--- config.mk ---
export PLATFORM = asap7
export DESIGN_NAME = seg7_scan_decoder
export DESIGN_NICKNAME = d
export VERILOG_FILES = /design/src/rtl/seg7_scan_decoder_pkg.sv /design/src/rtl/seg7_pattern_decode.sv /design/src/rtl/seg7_scan_decoder.sv
export SDC_FILE = /design/constraint.sdc
export NUM_CORES = 1
export LEC_CHECK = 0
export BUFFER_PORTS_ARGS = -buffer_cell BUFx4_ASAP7_75t_R
export CORE_UTILIZATION = 50
export CORNER = TC
export CTS_BUF_LIST = BUFx4_ASAP7_75t_R
export DETAILED_ROUTE_END_ITERATION = 7
export PLACE_DENSITY_LB_ADDON = 0.2
export SKIP_CTS_REPAIR_TIMING = 1
export SLEW_MARGIN = 30
export SYNTH_ARGS = -nofsm -noshare
export SYNTH_HDL_FRONTEND = slang
export SYNTH_SLANG_ARGS = --single-unit
--- constraint.sdc ---
# times in ps, capacitances in fF
create_clock -name Clk -period 370 [get_ports Clk]
set_input_delay 74 -clock Clk [delete_from_list [all_inputs] [get_ports Clk]]
set_output_delay 74 -clock Clk [all_outputs]
set_load 2 [all_outputs]
--- src/rtl/seg7_scan_decoder_pkg.sv ---
// Shared constants for the 7-segment scan decoder:
// active-low segment patterns (a..g) and FSM encoding.
package seg7_scan_decoder_pkg;

  localparam logic [6:0] SEG_0 = 7'b0000001;
  localparam logic [6:0] SEG_1 = 7'b1001111;
  localparam logic [6:0] SEG_2 = 7'b0010010;
  localparam logic [6:0] SEG_3 = 7'b0000110;
  localparam logic [6:0] SEG_4 = 7'b1001100;
  localparam logic [6:0] SEG_5 = 7'b0100100;
  localparam logic [6:0] SEG_6 = 7'b0100000;
  localparam logic [6:0] SEG_7 = 7'b0001111;
  localparam logic [6:0] SEG_8 = 7'b0000000;
  localparam logic [6:0] SEG_9 = 7'b0000100;
  localparam logic [6:0] SEG_A = 7'b0001000;
  localparam logic [6:0] SEG_B = 7'b1100000;
  localparam logic [6:0] SEG_C = 7'b0110001;
  localparam logic [6:0] SEG_D = 7'b1000010;
  localparam logic [6:0] SEG_E = 7'b0110000;
  localparam logic [6:0] SEG_F = 7'b0111000;

  localparam logic [6:0] SEG_BLANK = 7'b1111111;

  typedef enum logic [1:0] {
    WAIT_CHANGE = 2'd0,
    SETTLING    = 2'd1,
    CAPTURED    = 2'd2
  } state_e;

endpackage

--- src/rtl/seg7_pattern_decode.sv ---
// Combinational lookup: active-low segment pattern to
// hex nibble, with blank and invalid flags.
module seg7_pattern_decode
  import seg7_scan_decoder_pkg::*;
(
  input  logic [6:0] pat,
  output logic [3:0] nibble,
  output logic       blank,
  output logic       invalid
);

  always_comb begin
    nibble  = 4'h0;
    blank   = 1'b0;
    invalid = 1'b0;
    case (pat)
      SEG_0:     nibble = 4'h0;
      SEG_1:     nibble = 4'h1;
      SEG_2:     nibble = 4'h2;
      SEG_3:     nibble = 4'h3;
      SEG_4:     nibble = 4'h4;
      SEG_5:     nibble = 4'h5;
      SEG_6:     nibble = 4'h6;
      SEG_7:     nibble = 4'h7;
      SEG_8:     nibble = 4'h8;
      SEG_9:     nibble = 4'h9;
      SEG_A:     nibble = 4'hA;
      SEG_B:     nibble = 4'hB;
      SEG_C:     nibble = 4'hC;
      SEG_D:     nibble = 4'hD;
      SEG_E:     nibble = 4'hE;
      SEG_F:     nibble = 4'hF;
      SEG_BLANK: blank  = 1'b1;
      default:   invalid = 1'b1;
    endcase
  end

endmodule

--- src/rtl/seg7_scan_decoder.sv ---
// Recovers the hex value shown on a multiplexed 7-segment
// display by sampling its segment and anode lines.
module seg7_scan_decoder
  import seg7_scan_decoder_pkg::*;
#(
  parameter int SETTLE_CYCLES = 4,
  parameter int NUM_DIGITS    = 8
) (
  input  logic                    Clk,
  input  logic                    Rst,
  input  logic [6:0]              out7_in,
  input  logic [NUM_DIGITS-1:0]   en_in,
  output logic [4*NUM_DIGITS-1:0] value,
  output logic                    frame_valid,
  output logic [NUM_DIGITS-1:0]   blank_mask,
  output logic                    err_seg,
  output logic                    err_en
);

  localparam int CW = $clog2(SETTLE_CYCLES + 1);
  localparam int VW = 4 * NUM_DIGITS;
  localparam logic [NUM_DIGITS-1:0] ONE = 1;

  logic [6:0]            seg_q, seg_d;
  logic [6:0]            pseg_q, pseg_d;
  logic [NUM_DIGITS-1:0] en_q, en_d;
  logic [NUM_DIGITS-1:0] pen_q, pen_d;
  logic [CW-1:0]         cnt_q, cnt_d;
  state_e                state_q, state_d;
  logic [VW-1:0]         shadow_q, shadow_d;
  logic [NUM_DIGITS-1:0] sblank_q, sblank_d;
  logic [NUM_DIGITS-1:0] seen_q, seen_d;
  logic [VW-1:0]         value_q, value_d;
  logic [NUM_DIGITS-1:0] bmask_q, bmask_d;
  logic                  fv_q, fv_d;
  logic                  eseg_q, eseg_d;
  logic                  een_q, een_d;
  logic                  done_q, done_d;

  logic                  changed;
  logic                  capture;
  logic [NUM_DIGITS-1:0] an;
  logic [3:0]            dec_nib;
  logic                  dec_blank;
  logic                  dec_inv;

  seg7_pattern_decode u_dec (
    .pat     (seg_q),
    .nibble  (dec_nib),
    .blank   (dec_blank),
    .invalid (dec_inv)
  );

  assign an = ~en_q;

  always_comb begin
    seg_d    = out7_in;
    en_d     = en_in;
    pseg_d   = seg_q;
    pen_d    = en_q;
    cnt_d    = cnt_q;
    state_d  = state_q;
    shadow_d = shadow_q;
    sblank_d = sblank_q;
    seen_d   = seen_q;
    value_d  = value_q;
    bmask_d  = bmask_q;
    fv_d     = 1'b0;
    eseg_d   = 1'b0;
    een_d    = 1'b0;
    done_d   = 1'b0;
    capture  = 1'b0;

    changed = (seg_q != pseg_q) || (en_q != pen_q);

    if (changed) begin
      cnt_d = '0;
    end else if (cnt_q < CW'(SETTLE_CYCLES)) begin
      cnt_d = cnt_q + CW'(1);
    end

    case (state_q)
      WAIT_CHANGE: begin
        if (changed) state_d = SETTLING;
      end
      SETTLING: begin
        if (!changed && cnt_d == CW'(SETTLE_CYCLES - 1)) begin
          state_d = CAPTURED;
          capture = 1'b1;
        end
      end
      CAPTURED: begin
        if (changed) state_d = SETTLING;
      end
      default: state_d = WAIT_CHANGE;
    endcase

    // Frame load lands one cycle after the completing capture
    if (done_q) begin
      value_d = shadow_q;
      bmask_d = sblank_q;
      fv_d    = 1'b1;
      seen_d  = '0;
    end

    if (capture && an != '0) begin
      if (|(an & (an - ONE))) begin
        een_d = 1'b1;
      end else if (dec_inv) begin
        eseg_d = 1'b1;
      end else begin
        for (int i = 0; i < NUM_DIGITS; i++) begin
          if (an[i]) begin
            shadow_d[4*i +: 4] = dec_nib;
            sblank_d[i]        = dec_blank;
            seen_d[i]          = 1'b1;
          end
        end
        done_d = &seen_d;
      end
    end
  end

  always_ff @(posedge Clk) begin
    if (Rst) begin
      seg_q    <= '0;
      en_q     <= '0;
      pseg_q   <= '0;
      pen_q    <= '0;
      cnt_q    <= '0;
      state_q  <= WAIT_CHANGE;
      shadow_q <= '0;
      sblank_q <= '0;
      seen_q   <= '0;
      value_q  <= '0;
      bmask_q  <= '0;
      fv_q     <= 1'b0;
      eseg_q   <= 1'b0;
      een_q    <= 1'b0;
      done_q   <= 1'b0;
    end else begin
      seg_q    <= seg_d;
      en_q     <= en_d;
      pseg_q   <= pseg_d;
      pen_q    <= pen_d;
      cnt_q    <= cnt_d;
      state_q  <= state_d;
      shadow_q <= shadow_d;
      sblank_q <= sblank_d;
      seen_q   <= seen_d;
      value_q  <= value_d;
      bmask_q  <= bmask_d;
      fv_q     <= fv_d;
      eseg_q   <= eseg_d;
      een_q    <= een_d;
      done_q   <= done_d;
    end
  end

  assign value       = value_q;
  assign blank_mask  = bmask_q;
  assign frame_valid = fv_q;
  assign err_seg     = eseg_q;
  assign err_en      = een_q;

endmodule

; Yosys cells after proc, flatten, opt, wreduce, memory -nomap -nowiden
; Cells that the tools add are included.
[totals]
register_bits = 127
out_inout_bits = 43
word_cells = 131
[op_classes]
addsub = 2
magnitude_cmp = 1
n_eq_ne = 23
mux = 48
bitwise_logic = 5
reduce_logical = 23
[ops]
columns = op, n
row1 = case mux 4 bit (15 select lines), 1
row2 = two-way mux 1 bit, 38
row3 = "equality test 7 x 6 -> 1 bit, second input constant", 5
row4 = "equality test 7 bit, second input constant", 5
row5 = two-way mux 8 bit, 4
row6 = AND reduction 4 bit, 8
row7 = OR reduction 17 bit, 1
row8 = "equality test 7 x 3 -> 1 bit, second input constant", 2
row9 = "equality test 7 x 4 -> 1 bit, second input constant", 2
row10 = OR reduction 11 bit, 1
row11 = OR reduction 10 bit, 1
row12 = bitwise AND 8 bit, 1
row13 = inequality test 8 bit, 1
row14 = inverter 8 bit, 1
row15 = AND reduction 8 bit, 1
row16 = nonzero test 8 bit, 1
row17 = OR reduction 8 bit, 1
row18 = "subtractor 8 x 1 -> 8 bit, second input constant", 1
row19 = "equality test 7 x 1 -> 1 bit, second input constant", 1
row20 = "equality test 7 x 5 -> 1 bit, second input constant", 1
row21 = logical NOT 7 bit, 1
row22 = inequality test 7 bit, 1
row23 = two-way mux 3 bit, 2
row24 = two-way mux 2 bit, 2
row25 = 15 further kinds, 19

; Depth between registers and ports, before layout
; Gate-level depths: netlist (run 1).
[depth]
depth_word = 12
mapped_depth = 9

; By module
; From an unflattened synthesis (run 1), not the netlist that was laid out.
[unflattened]
cells_unflattened = 688
area_unflattened_um2 = 87.188
[by_module_without_submodules]
columns = module, instances, cells_each, area_each_um2, seq_area_each_um2
row1 = seg7_scan_decoder, 1, 633, 81.852, 37.033
row2 = seg7_pattern_decode, 1, 55, 5.336, 0.000

; Least setup slack after synthesis (run 1)
; Ideal clock, no wire load.
[synth_path]
path_kind = flip-flop to flip-flop
startpoint = reg en_q[2]
endpoint = reg seen_q[0]
t_arrival_ps = 337.6
required_time_ps = 352.1
slack_ps = 14.5
stages_incl_launch_ff = 10
cell_sequence = DFFHQNx1 > BUFx2 > XOR2x2 > OR4x1 > OR4x1 > BUFx2 > NOR2x1 > BUFx2 > AND5x1 > OA21x2
[synth_between]
elab_chain_cells = 9
[synth_rtl]
columns = element, line
row1 = "start, declared", seg7_scan_decoder.sv:26  ; logic [NUM_DIGITS-1:0] en_q, en_d;
row2 = "start signal, assigned", seg7_scan_decoder.sv:143  ; en_q <= en_d;
row3 = "parallel branches: the longest is 8 deep, another holds subtractor 8 x 1 -> 8 bit", -
row4 = two-way mux 8 bit (*), seg7_scan_decoder.sv:106  ; if (capture && an != '0) begin
row5 = "end signal, assigned", seg7_scan_decoder.sv:150  ; seen_q <= seen_d;
row6 = "end, declared", seg7_scan_decoder.sv:32  ; logic [NUM_DIGITS-1:0] seen_q, seen_d;
; Mark *: on every way between the ends.
; A chain may end at the register's enable or synchronous reset.

; Worst setup path in the final report (run 1)
[layout_path]
startpoint = reg seg_q[5], in the netlist pseg_d[5]
endpoint = reg done_q
[layout_between]
elab_chain_cells = 10
[layout_rtl]
columns = element, line
row1 = "start, declared", seg7_scan_decoder.sv:24  ; logic [6:0] seg_q, seg_d;
row2 = "start signal, assigned", seg7_scan_decoder.sv:142  ; seg_q <= seg_d;
row3 = inequality test 7 bit, seg7_scan_decoder.sv:74  ; changed = (seg_q != pseg_q) || (en_q != pen_q);
row4 = logical OR 1 bit, seg7_scan_decoder.sv:74
row5 = two-way mux 3 bit, seg7_scan_decoder.sv:76  ; if (changed) begin
row6 = equality test 3 x 2 -> 1 bit, seg7_scan_decoder.sv:87  ; if (!changed && cnt_d == CW'(SETTLE_CYCLES - 1)) begin
row7 = logical AND 1 bit, seg7_scan_decoder.sv:87
row8 = two-way mux 1 bit, seg7_scan_decoder.sv:87
row9 = two-way mux 1 bit, seg7_scan_decoder.sv:82  ; case (state_q)
row10 = logical AND 1 bit, seg7_scan_decoder.sv:106
row11 = inverter 1 bit (no source line), -
row12 = OR reduction 11 bit (no source line) (*), -
row13 = "end signal, assigned", seg7_scan_decoder.sv:156  ; done_q <= done_d;
row14 = "end, declared", seg7_scan_decoder.sv:38  ; logic done_q, done_d;
; Every way passes the cells marked *; elsewhere a longest branch is shown, timed or not.

==> metrics.txt, run 1 <==
# TYPE chip_impl_metric gauge
chip_impl_info{name="outcome",value="finished clean"} 1
chip_impl_metric{name="tns",unit="ps"} 0
chip_impl_metric{name="fin_total_pwr",unit="uW"} 748
chip_impl_info{name="crit_type",value="reg -> reg"} 1
chip_impl_info{name="worst_hold_check_path_type",value="in -> reg"} 1
chip_impl_metric{name="cts.clk_slew.worst_paths",unit="ps"} 23
chip_impl_metric{name="routed_via_density",unit=""} 6.99
chip_impl_metric{name="timing.fmax",unit="MHz"} 2760
chip_impl_metric{name="floorplan.initialDensity",unit="%"} 51.4
chip_impl_metric{name="crit_path_max_fanout",unit=""} 44
chip_impl_metric{name="drv.max_cap_violation_count",unit=""} 0
chip_impl_metric{name="track_usage",unit="%"} 8.80
chip_impl_metric{name="final_layout_size_suffix_gt1_share",unit="%"} 34.8
chip_impl_metric{name="dp.final_hpwl",unit="um"} 1130
chip_impl_metric{name="area_growth",unit="%"} 12.6
chip_impl_metric{name="routed_wirelength",unit="um"} 1610
chip_impl_metric{name="ffs_latches_synth",unit=""} 127
chip_impl_metric{name="die_x",unit="um"} 15.2
chip_impl_metric{name="cts-buffers-inserted",unit=""} 17
chip_impl_metric{name="postPlaceCellArea",unit="um^2"} 95.4
chip_impl_metric{name="layout.nets",unit=""} 766
chip_impl_metric{name="worstPathArrival",unit="ps"} 423
chip_impl_metric{name="synth-seq-area-share",unit="%"} 42.2
chip_impl_info{name="clockRootBuffer",value="BUFx4"} 1
chip_impl_metric{name="timing.final.crit_period",unit="ps"} 362
chip_impl_metric{name="timing.critical_path.slowest_cell_delay",unit="ps"} 79
chip_impl_metric{name="drc",unit=""} 0
chip_impl_metric{name="clk_latency",unit="ps"} 77
chip_impl_metric{name="placementRows",unit=""} 48
chip_impl_metric{name="worst_ir_drop_vdd",unit="mV"} 2.36
chip_impl_metric{name="worst_slew_pin_slew",unit="ps"} 148
chip_impl_info{name="synth_area_leaders",value="DFFHQNx1, AND5x1, NOR2x1, INVx1, OA211x2"} 1
chip_impl_metric{name="via_count_of_the_first_global_routing_pass",unit=""} 5673
chip_impl_metric{name="grt-ovfl-total",unit=""} 0
chip_impl_metric{name="dp.cells",unit=""} 822
chip_impl_metric{name="postSynthAreaPerCell",unit="um^2"} 0.126
chip_impl_metric{name="maxSlewViolCount",unit=""} 0
chip_impl_metric{name="grt_start_max_net_pins",unit=""} 56
chip_impl_metric{name="cts.sink_count",unit=""} 127
chip_impl_metric{name="final-setup-viol-count",unit=""} 0
chip_impl_metric{name="yosysUniqueCellTypes",unit=""} 33
chip_impl_info{name="worstSetupStartpointType",value="flip-flop"} 1
chip_impl_metric{name="core_region_area",unit="um^2"} 171
chip_impl_metric{name="final.period_utilization",unit="%"} 97.8
chip_impl_metric{name="dr.pass1.iters",unit=""} 4
chip_impl_metric{name="layout.cell_area.non_filler",unit="um^2"} 98.8
chip_impl_metric{name="hold-worst-slack",unit="ps"} 18.7
chip_impl_info{name="endpoint_kind",value="flip-flop"} 1
chip_impl_info{name="crit_chain",value="BUFx3, XOR2x2, OR5x1, NOR2x1, BUFx6f, AND2x2, AND5x1"} 1
chip_impl_metric{name="timing.final.hold_violations",unit=""} 0
chip_impl_metric{name="finalWeightedCongestion",unit=""} 0.609
chip_impl_metric{name="port-buffer-count",unit=""} 59
chip_impl_metric{name="cellPowerDensity",unit="nW/um^2"} 7570
chip_impl_metric{name="crit_required",unit="ps"} 431
chip_impl_metric{name="grt_first_pass_wirelength",unit="um"} 2650
chip_impl_metric{name="synth.net_count",unit=""} 712
chip_impl_metric{name="finalClockSkew",unit="ps"} 6.83
chip_impl_info{name="grt_setup_unrepaired",value="false"} 1
chip_impl_metric{name="route.detailed.wl_per_inst",unit="um"} 1.88
chip_impl_metric{name="syn_inst",unit=""} 695
chip_impl_metric{name="num_antenna_cells",unit=""} 0
chip_impl_metric{name="area_share_of_the_largest_cell_type_after_synthesis",unit="%"} 42.2
chip_impl_metric{name="clockBufferDepth",unit=""} 2
chip_impl_info{name="tritoncts",value="built"} 1
chip_impl_metric{name="post_synth_instance_area",unit="um^2"} 87.7
chip_impl_info{name="post-synth-top-area-cell",value="DFFHQNx1"} 1
chip_impl_metric{name="cts.htree.levels",unit=""} 4
chip_impl_metric{name="final_cell_count_no_fill",unit=""} 858
chip_impl_metric{name="detailroute.via_count",unit=""} 5994
chip_impl_info{name="crit_path_top_delay_cell",value="DFFHQNx2"} 1
chip_impl_metric{name="static-leakage-power",unit="uW"} 0.0975
chip_impl_metric{name="total_number_of_yosys_warnings",unit=""} 1
chip_impl_metric{name="die_y",unit="um"} 15.2
chip_impl_metric{name="detailedRoute.firstIterationViolations",unit=""} 203
chip_impl_metric{name="io_pins",unit=""} 60
chip_impl_metric{name="drt.antenna.violating_nets",unit=""} 0
chip_impl_metric{name="slew_headroom",unit="%"} 53.8
chip_impl_metric{name="die_outline_area",unit="um^2"} 232
cell type report:
type	count	area, um^2
Inverter	112	4.91
Multi-Input combinational cell	399	41.4
Sequential cell	127	37.1
Timing Repair Buffer	92	9.61
Fill cell	911	72.0
Clock inverter	14	1.17
Tap cell	96	2.80
Clock buffer	18	1.84
registers in the layout, indices dropped and copies added (netlist names), 3 cells and up:
name / flops
shadow_q: 32
value: 32
blank_mask: 8
en_q: 8
pen_q: 8
sblank_q: 8
seen_q: 8
pseg_d: 7
pseg_q: 7
cnt_q: 3
cell families after synthesis:
logic type	after synthesis	share of synthesized area, %
xor+xnor	18	3.29
simple gates	267	29.6
buf+inv	169	10.6
flops	127	42.2
compound gates	113	14.1
fa+ha+maj	1	0.150
through the flow:
stage	setup slack, ps	utilization (%)
after floorplan	14.5	-
after global placement	24.2	55.9
after detailed placement	17.9	55.9
after CTS	11.9	57.6
after global routing	0.284	57.9
final	8.17	57.9
synthesized netlist by cell type:
| master | count |
|---|---|
| XNOR2x2 | 1 |
| NOR3x1 | 3 |
| AND3x1 | 9 |
| OA22x2 | 1 |
| OAI21x1 | 3 |
| DFFHQNx1 | 127 |
| BUFx2 | 52 |
| OA21x2 | 22 |
| AOI21x1 | 1 |
| AO21x1 | 32 |
| XOR2x2 | 17 |
| AOI221x1 | 1 |
| AND2x2 | 39 |
| OA31x2 | 3 |
| OA211x2 | 41 |
| BUFx6f | 3 |
| NAND2x1 | 43 |
| AND5x1 | 49 |
| NOR2x1 | 63 |
| AND4x1 | 11 |
| BUFx4f | 1 |
| OR3x2 | 1 |
| MAJx2 | 1 |
| AO22x1 | 2 |
| OR4x1 | 8 |
| AO221x1 | 3 |
| OR5x1 | 20 |
| OR3x1 | 15 |
| OR2x2 | 5 |
| NAND3x1 | 1 |
| AO21x2 | 4 |
| BUFx3 | 1 |
| INVx1 | 112 |
path summary, 6_finish.rpt:
path         cells past startpoint   endpoint  slack (ps)  startpoint
min reg2reg                      1  pseg_q[1]          64   pseg_d[1]
max reg2reg                      7     done_q           8   pseg_d[5]
min                              2  pseg_q[4]          19         Rst
max                              7     done_q           8   pseg_d[5]
routing by layer:
| metal | share of wire [%] | wire, um | vias up | GRT usage, % |
|---|---|---|---|---|
| M5 | 2.0 | 33 | 0 | 2.13 |
| M1 | - | - | 2478 | - |
| M4 | 7.8 | 125 | 46 | 3.11 |
| M2 | 40 | 649 | 3178 | 19.7 |
| M6 | 0 | 0 | 0 | 0 |
| M3 | 50 | 803 | 292 | 17.8 |
| M7 | 0 | 0 | - | 0 |
power by group:
group	switching (uW)	leakage, uW	internal (uW)
registers	4.37	0.0282	407
clock network	165	0.00348	104
logic	37.7	0.0658	30.7
cell usage in the layout (no fill, tap or decap), types with 5 or more instances in the layout:
cell type  Yosys  final
BUFx3          1     22
AND2x2        39     39
DFFHQNx1     127    122
AO21x1        32     32
AND5x1        49     49
OR5x1         20     20
BUFx6f         3     10
NAND2x1       43     43
NOR2x1        63     63
AND4x1        11     11
BUFx4          0     77
OR3x1         15     15
OA21x2        22     22
OR2x2          5      5
DFFHQNx2       0      5
INVx1        112    111
AND3x1         9      9
OA211x2       41     41
OR4x1          8      8
XOR2x2        17     17
worst max-delay path: cells and delay by family (launching register included):
| family | cells | cell delay, ps |
|---|---|---|
| xor+xnor | 1 | 26 |
| buf+inv | 2 | 63 |
| flops | 1 | 79 |
| simple gates | 4 | 162 |
No activity file was read; power rests on OpenSTA's default activity.
==> inputs of run 2 (changes only) <==
--- a/config.mk
+++ b/config.mk
@@ -5,8 +5,9 @@
 export SDC_FILE = /design/constraint.sdc
 export NUM_CORES = 1
 export LEC_CHECK = 0
+export ABC_AREA = 1
 export BUFFER_PORTS_ARGS = -buffer_cell BUFx4_ASAP7_75t_R
-export CORE_UTILIZATION = 50
+export CORE_UTILIZATION = 45
 export CORNER = TC
 export CTS_BUF_LIST = BUFx4_ASAP7_75t_R
 export DETAILED_ROUTE_END_ITERATION = 7
==> run 2 against run 1 <==
Net effect:
- sequential cell count is the same
- combinational power grew 3.4%
- routed wire length shrank 8.3%
- critical path depth grew 2
- non-clock buffer count shrank 10
- clock power shrank 3%
==> metrics.txt, run 2 <==
# TYPE chip_impl_metric gauge
chip_impl_info{name="outcome",value="finished clean"} 1
chip_impl_metric{name="crit_required",unit="ps"} 434
chip_impl_metric{name="static-leakage-power",unit="uW"} 0.0949
chip_impl_metric{name="timing.fmax",unit="MHz"} 2770
chip_impl_metric{name="placementRows",unit=""} 52
chip_impl_info{name="crit_type",value="reg -> reg"} 1
chip_impl_metric{name="clk_latency",unit="ps"} 74
chip_impl_metric{name="final_layout_size_suffix_gt1_share",unit="%"} 33.9
chip_impl_info{name="synth_area_leaders",value="DFFHQNx1, NAND3x1, OA21x2, AOI21x1, OAI21x1"} 1
chip_impl_info{name="most-common-layout-cells",value="DFFHQNx1, INVx1, OA21x2, BUFx4, AOI21x1"} 1
chip_impl_metric{name="crit_path_max_fanout",unit=""} 49
chip_impl_metric{name="io_pins",unit=""} 60
chip_impl_info{name="tritoncts",value="built"} 1
chip_impl_info{name="crit_path_top_delay_cell",value="DFFHQNx1"} 1
chip_impl_metric{name="route.detailed.wl_per_inst",unit="um"} 1.70
chip_impl_info{name="layout.cells.most_common",value="DFFHQNx1"} 1
chip_impl_metric{name="die_y",unit="um"} 16.3
chip_impl_metric{name="timing.final.ws_setup",unit="ps"} 9.13
chip_impl_metric{name="post_synthesis_share_of_cell_area_spent_on_xor_and_xnor_gates",unit="%"} 2.79
chip_impl_metric{name="synthSimpleGateAreaFrac",unit="%"} 25.1
chip_impl_metric{name="drt.antenna.violating_nets",unit=""} 0
chip_impl_info{name="synthMostInstantiatedCell",value="DFFHQNx1"} 1
chip_impl_metric{name="cellPowerDensity",unit="nW/um^2"} 7170
chip_impl_metric{name="postSynthAreaPerCell",unit="um^2"} 0.132
chip_impl_metric{name="drv.max_cap_violation_count",unit=""} 0
chip_impl_metric{name="port-buffer-count",unit=""} 59
chip_impl_metric{name="die_outline_area",unit="um^2"} 265
chip_impl_metric{name="grt_first_pass_wirelength",unit="um"} 2450
chip_impl_metric{name="area_share_of_the_largest_cell_type_after_synthesis",unit="%"} 40.3
chip_impl_metric{name="grt-ovfl-total",unit=""} 0
chip_impl_metric{name="cts-buffers-inserted",unit=""} 17
chip_impl_metric{name="postSynth.asyncResetShare",unit="%"} 0
chip_impl_metric{name="ffs_latches_synth",unit=""} 127
chip_impl_metric{name="timing.critical_path.slowest_cell_delay",unit="ps"} 79
chip_impl_info{name="largest_family_of_logic_cells_by_synthesized_area",value="simple AND/OR/NAND/NOR gates"} 1
chip_impl_info{name="worst_r2r_startpoint",value="pseg_d[2]"} 1
chip_impl_metric{name="r2r_setup_slack",unit="ps"} 9
chip_impl_metric{name="synth.net_count",unit=""} 712
chip_impl_metric{name="worstPathArrival",unit="ps"} 425
chip_impl_metric{name="final-setup-viol-count",unit=""} 0
chip_impl_metric{name="die_x",unit="um"} 16.3
chip_impl_metric{name="syn_inst",unit=""} 695
chip_impl_metric{name="finalWeightedCongestion",unit=""} 0.535
chip_impl_metric{name="routed_wirelength",unit="um"} 1480
chip_impl_metric{name="detailroute.via_count",unit=""} 5381
chip_impl_info{name="clockRootBuffer",value="BUFx4"} 1
chip_impl_info{name="worstHoldStart",value="out7_in[1]"} 1
chip_impl_metric{name="core_region_area",unit="um^2"} 200
chip_impl_info{name="worstSetupStartpointType",value="flip-flop"} 1
chip_impl_info{name="endpoint_kind",value="flip-flop"} 1
chip_impl_metric{name="routed_via_density",unit=""} 6.21
chip_impl_info{name="crit_chain",value="NAND2x1, NOR2x1, NAND2x1, NAND3x1, NOR3x1, AOI21x1, BUFx24, NAND3x1, AOI21x1"} 1
chip_impl_metric{name="floorplan.initialDensity",unit="%"} 45.9
chip_impl_metric{name="num_antenna_cells",unit=""} 0
chip_impl_metric{name="final.period_utilization",unit="%"} 97.5
chip_impl_metric{name="fin_total_pwr",unit="uW"} 743
chip_impl_metric{name="via_count_of_the_first_global_routing_pass",unit=""} 5277
chip_impl_metric{name="postLayoutCoreUtil",unit="%"} 51.8
chip_impl_metric{name="total_number_of_yosys_warnings",unit=""} 1
chip_impl_info{name="post-synth-top-area-cell",value="DFFHQNx1"} 1
chip_impl_info{name="worst_hold_check_path_type",value="in -> reg"} 1
chip_impl_metric{name="timing.final.crit_period",unit="ps"} 361
chip_impl_metric{name="finalClockSkew",unit="ps"} 5.46
chip_impl_metric{name="detailedRoute.firstIterationViolations",unit=""} 94
chip_impl_metric{name="synth-seq-area-share",unit="%"} 40.3
chip_impl_metric{name="dr.pass1.iters",unit=""} 3
chip_impl_metric{name="track_usage",unit="%"} 7.17
chip_impl_metric{name="post_synth_instance_area",unit="um^2"} 91.9
chip_impl_info{name="yosys-top-cells-count",value="DFFHQNx1, INVx1, OA21x2"} 1
chip_impl_info{name="launching_element_of_the_worst_setup_path",value="pseg_d[2]"} 1
chip_impl_metric{name="hold-worst-slack",unit="ps"} 22.3
chip_impl_metric{name="grt_start_max_net_pins",unit=""} 66
chip_impl_metric{name="layout.nets",unit=""} 767
chip_impl_metric{name="worst_slew_pin_slew",unit="ps"} 169
chip_impl_metric{name="clockBufferDepth",unit=""} 2
chip_impl_metric{name="synth-compound-area-share",unit="%"} 22.1
chip_impl_metric{name="maxSlewViolCount",unit=""} 0
chip_impl_metric{name="dp_worst_setup_slack",unit="ps"} 18.3
chip_impl_metric{name="cts.htree.levels",unit=""} 4
chip_impl_metric{name="cts.clk_slew.worst_paths",unit="ps"} 23
chip_impl_metric{name="slew_headroom",unit="%"} 47.3
chip_impl_metric{name="worst_ir_drop_vdd",unit="mV"} 2.09
chip_impl_metric{name="area_growth",unit="%"} 12.7
chip_impl_metric{name="timing.final.hold_violations",unit=""} 0
chip_impl_metric{name="synth_adder_area_share",unit="%"} 0.143
chip_impl_metric{name="drc",unit=""} 0
chip_impl_metric{name="yosysUniqueCellTypes",unit=""} 30
chip_impl_metric{name="dp.final_hpwl",unit="um"} 1080
chip_impl_info{name="dominantRegCellSynth",value="DFFHQNx1"} 1
chip_impl_metric{name="cts.sink_count",unit=""} 127
-- run 2: per-layer routing --
| metal | track usage (%) | routed length (um) |
|---|---|---|
| M2 | 15.5 | 607 |
| M3 | 14.6 | 743 |
| M4 | 2.49 | 94 |
| M5 | 2.26 | 33 |
| M6 | 0 | 0 |
| M7 | 0 | 0 |
-- run 2: per-stage QoR --
stage / cells / TNS [ps] / instance area [um^2]
floorplan: 695 / 0 / 91.9
global placement: 832 / 0 / 99.6
detailed placement: 832 / 0 / 99.6
CTS: 864 / 0 / 102
global route: 867 / -317 / 104
finish: 867 / 0 / 104
-- run 2: worst paths after layout --
kind	cells past startpoint	to
max	9	sblank_q[1]
min	2	pseg_d[1]
max reg2reg	9	sblank_q[1]
min reg2reg	3	shadow_q[20]
-- run 2: kinds of logic (layout without fill, tap and decap cells) --
family / after synthesis / count (layout)
xor+xnor: 16 / 16
buf+inv: 163 / 231
simple gates: 204 / 204
flops: 127 / 127
compound gates: 184 / 184
fa+ha+maj: 1 / 1
-- run 2: power by group --
| group | internal [uW] | switching (uW) |
|---|---|---|
| logic | 30.6 | 40.0 |
| clock network | 107 | 152 |
| registers | 408 | 5.30 |
| total | 546 | 197 |
-- run 2: layout make-up --
cell class | instances | area, um^2
timing repair buffer | 82 | 8.56
inverter | 117 | 5.16
multi-input combinational | 405 | 46.9
clock buffer | 20 | 2.04
clock inverter | 12 | 0.860
fill | 1023 | 96.5
tap | 104 | 3.03
sequential | 127 | 37.1
-- run 2: critical path, delay by kind of cell, from the launching register on --
family                 cells  cell delay, ps
and+or+nand+nor            6             177
DFF                        1              79
buffers and inverters      1              36
AOI/OAI and AO/OA          2              30
==> inputs of run 3 (changes only) <==
--- a/config.mk
+++ b/config.mk
@@ -12,6 +12,7 @@
 export CTS_BUF_LIST = BUFx4_ASAP7_75t_R
 export DETAILED_ROUTE_END_ITERATION = 7
 export PLACE_DENSITY_LB_ADDON = 0.2
+export RECOVER_POWER = 100
 export SKIP_CTS_REPAIR_TIMING = 1
 export SLEW_MARGIN = 30
 export SYNTH_ARGS = -nofsm -noshare
==> run 3 against run 2 <==
Net effect:
- sequential power barely moved
- largest cell class unchanged
- clock skew barely moved
- global-route usage did not move
- maximum frequency rose by 0.72%
- clock-buffer cell count did not move
==> metrics.txt, run 3 (synthesized netlist as in run 2, its figures left out) <==
# TYPE chip_impl_metric gauge
chip_impl_metric{name="routed_via_density",unit=""} 6.26
chip_impl_info{name="outcome",value="finished clean"} 1
chip_impl_metric{name="finalClockSkew",unit="ps"} 5.41
chip_impl_metric{name="detailroute.via_count",unit=""} 5426
chip_impl_metric{name="postPlaceCellArea",unit="um^2"} 99.6
chip_impl_info{name="layout.cells.most_common",value="DFFHQNx1"} 1
chip_impl_metric{name="slew_headroom",unit="%"} 3.52
chip_impl_info{name="cp_common_cell",value="NAND2x1"} 1
chip_impl_metric{name="grt_start_max_net_pins",unit=""} 66
chip_impl_metric{name="floorplan.initialDensity",unit="%"} 45.9
chip_impl_metric{name="postLayoutCoreUtil",unit="%"} 51.7
chip_impl_metric{name="m2Wirelength",unit="um"} 605
chip_impl_info{name="tritoncts",value="built"} 1
chip_impl_metric{name="dp.final_hpwl",unit="um"} 1080
chip_impl_metric{name="timing.final.crit_period",unit="ps"} 358
chip_impl_metric{name="final.period_utilization",unit="%"} 96.8
chip_impl_metric{name="area_growth",unit="%"} 12.6
chip_impl_metric{name="io_pins",unit=""} 60
chip_impl_metric{name="final_layout_size_suffix_gt1_share",unit="%"} 33.7
chip_impl_metric{name="via_count_of_the_first_global_routing_pass",unit=""} 5277
chip_impl_metric{name="clockBufferDepth",unit=""} 2
chip_impl_metric{name="tns",unit="ps"} 0
chip_impl_metric{name="dp_worst_setup_slack",unit="ps"} 18.3
chip_impl_metric{name="cts-buffers-inserted",unit=""} 17
chip_impl_metric{name="drt.antenna.violating_nets",unit=""} 0
chip_impl_info{name="timing.hold.worst_endpoint",value="pseg_d[1]"} 1
chip_impl_metric{name="layout.nets",unit=""} 767
chip_impl_metric{name="timing.final.ws_setup",unit="ps"} 11.7
chip_impl_info{name="path_delay_family",value="simple AND/OR/NAND/NOR gates"} 1
chip_impl_metric{name="cts.sink_count",unit=""} 127
chip_impl_metric{name="core_region_area",unit="um^2"} 200
chip_impl_metric{name="timing.critical_path.slowest_cell_delay",unit="ps"} 79
chip_impl_metric{name="port-buffer-count",unit=""} 59
chip_impl_info{name="crit_type",value="reg -> reg"} 1
chip_impl_metric{name="m4RoutedLength",unit="um"} 98
chip_impl_metric{name="r2r_cells",unit=""} 11
chip_impl_metric{name="dr.pass1.iters",unit=""} 3
chip_impl_metric{name="num_antenna_cells",unit=""} 0
chip_impl_info{name="worstHoldStart",value="out7_in[1]"} 1
chip_impl_metric{name="cts.htree.levels",unit=""} 4
chip_impl_info{name="most-common-layout-cells",value="DFFHQNx1, INVx1, OA21x2, BUFx4, AOI21x1"} 1
chip_impl_metric{name="grt_first_pass_wirelength",unit="um"} 2450
chip_impl_metric{name="r2r_setup_slack",unit="ps"} 12
chip_impl_metric{name="hold_path_depth",unit=""} 2
chip_impl_metric{name="cellPowerDensity",unit="nW/um^2"} 7180
chip_impl_metric{name="die_y",unit="um"} 16.3
chip_impl_metric{name="cts.clk_slew.worst_paths",unit="ps"} 23
chip_impl_metric{name="finalWeightedCongestion",unit=""} 0.535
chip_impl_metric{name="detailroute.wirelength.m3",unit="um"} 745
chip_impl_metric{name="layout.cell_area.non_filler",unit="um^2"} 104
chip_impl_info{name="clockRootBuffer",value="BUFx4"} 1
chip_impl_info{name="worst_r2r_startpoint",value="pseg_d[2]"} 1
chip_impl_metric{name="die_x",unit="um"} 16.3
chip_impl_metric{name="timing.fmax",unit="MHz"} 2790
chip_impl_metric{name="track_usage",unit="%"} 7.17
chip_impl_info{name="worst_hold_check_path_type",value="in -> reg"} 1
chip_impl_metric{name="grt-ovfl-total",unit=""} 0
chip_impl_metric{name="worst_slew_pin_slew",unit="ps"} 309
chip_impl_metric{name="placementRows",unit=""} 52
chip_impl_info{name="crit_path_top_delay_cell",value="DFFHQNx1"} 1
chip_impl_metric{name="crit_buf_inv",unit=""} 2
chip_impl_metric{name="die_outline_area",unit="um^2"} 265
chip_impl_metric{name="routed_wirelength",unit="um"} 1480
chip_impl_info{name="worstSetupStartpointType",value="flip-flop"} 1
chip_impl_info{name="endpoint_kind",value="flip-flop"} 1
chip_impl_metric{name="worstPathArrival",unit="ps"} 423
chip_impl_info{name="crit_chain",value="NAND2x1, NOR2x1, NAND2x1, NAND2x1, INVx1, NAND2x1, NOR2x1, AOI21x1, BUFx24, NAND3x1, AOI21x1"} 1
chip_impl_metric{name="drc",unit=""} 0
chip_impl_metric{name="static-leakage-power",unit="uW"} 0.0946
chip_impl_metric{name="final-setup-viol-count",unit=""} 0
chip_impl_metric{name="crit_required",unit="ps"} 434
chip_impl_metric{name="detailedRoute.firstIterationViolations",unit=""} 104
chip_impl_metric{name="drv.max_cap_violation_count",unit=""} 0
chip_impl_metric{name="timing.final.hold_violations",unit=""} 0
chip_impl_metric{name="route.detailed.wl_per_inst",unit="um"} 1.71
chip_impl_metric{name="crit_path_max_fanout",unit=""} 49
chip_impl_metric{name="worst_ir_drop_vdd",unit="mV"} 2.09
chip_impl_metric{name="maxSlewViolCount",unit=""} 0
chip_impl_metric{name="clk_latency",unit="ps"} 74
chip_impl_info{name="critical_path.reg2reg.endpoint",value="sblank_q[1]"} 1
chip_impl_metric{name="filler_cell_count",unit=""} 1027
run 3: cell count changes in the layout (fill, tap and decap cells not counted):
cell and change:
BUFx3 -4, INVx2 -1, INVx1 +1, BUFx2 +4, DFFHQNx1 +1, DFFHQNx2 -1
run 3: stage by stage:
stage	total power, uW	instances	hold slack (ps)
2_1_floorplan	489	695	62.1
3_3_place_gp	499	832	63.3
3_5_place_dp	499	832	63.7
4_1_cts	746	864	20.6
5_1_grt	765	867	15.3
6_report	744	867	22.3
run 3: power breakdown:
part           switching [uW]  internal, uW
Sequential               5.29           408
Combinational            40.0          31.4
Clock                     152           107
run 3: final cells by class:
cell class | instances | area (um^2) | share of cell area, %
Timing Repair Buffer | 82 | 8.50 | 8.21
Multi-Input combinational cell | 405 | 46.9 | 45.3
Clock buffer | 20 | 2.04 | 1.97
Sequential cell | 127 | 37.1 | 35.8
Inverter | 117 | 5.15 | 4.97
Tap cell | 104 | 3.03 | 2.93
Clock inverter | 12 | 0.860 | 0.831
run 3: worst max-delay path by stage:
| stage | from | to | slack (ps) | cells past startpoint |
|---|---|---|---|---|
| after floorplan | en_q[0] | sblank_q[1] | 45 | 9 |
| after global placement | pseg_d[1] | shadow_q[0] | 19 | 9 |
| after detailed placement | pseg_d[1] | shadow_q[3] | 18 | 9 |
| after CTS | pseg_d[1] | sblank_q[0] | 12 | 9 |
| after global routing | pseg_d[4] | shadow_q[9] | -16 | 11 |
| final | pseg_d[2] | sblank_q[1] | 12 | 11 |
run 3: worst reg2reg max path, stage delays in order (launching register included):
cell	delay, ps
DFFHQNx1	79
NAND2x1	41
NOR2x1	23
NAND2x1	19
NAND2x1	16
INVx1	13
NAND2x1	11
NOR2x1	16
AOI21x1	19
BUFx24	36
NAND3x1	62
AOI21x1	13
run 3: routing by layer:
layer  up-vias  track usage [%]  part of all wire [%]
M1        2313                -                     -
M2        2899             15.5                    41
M3         175             14.6                    50
M4          39             2.49                   6.6
M5           0             2.26                   2.3
M6           0                0                     0
M7           -                0                     0
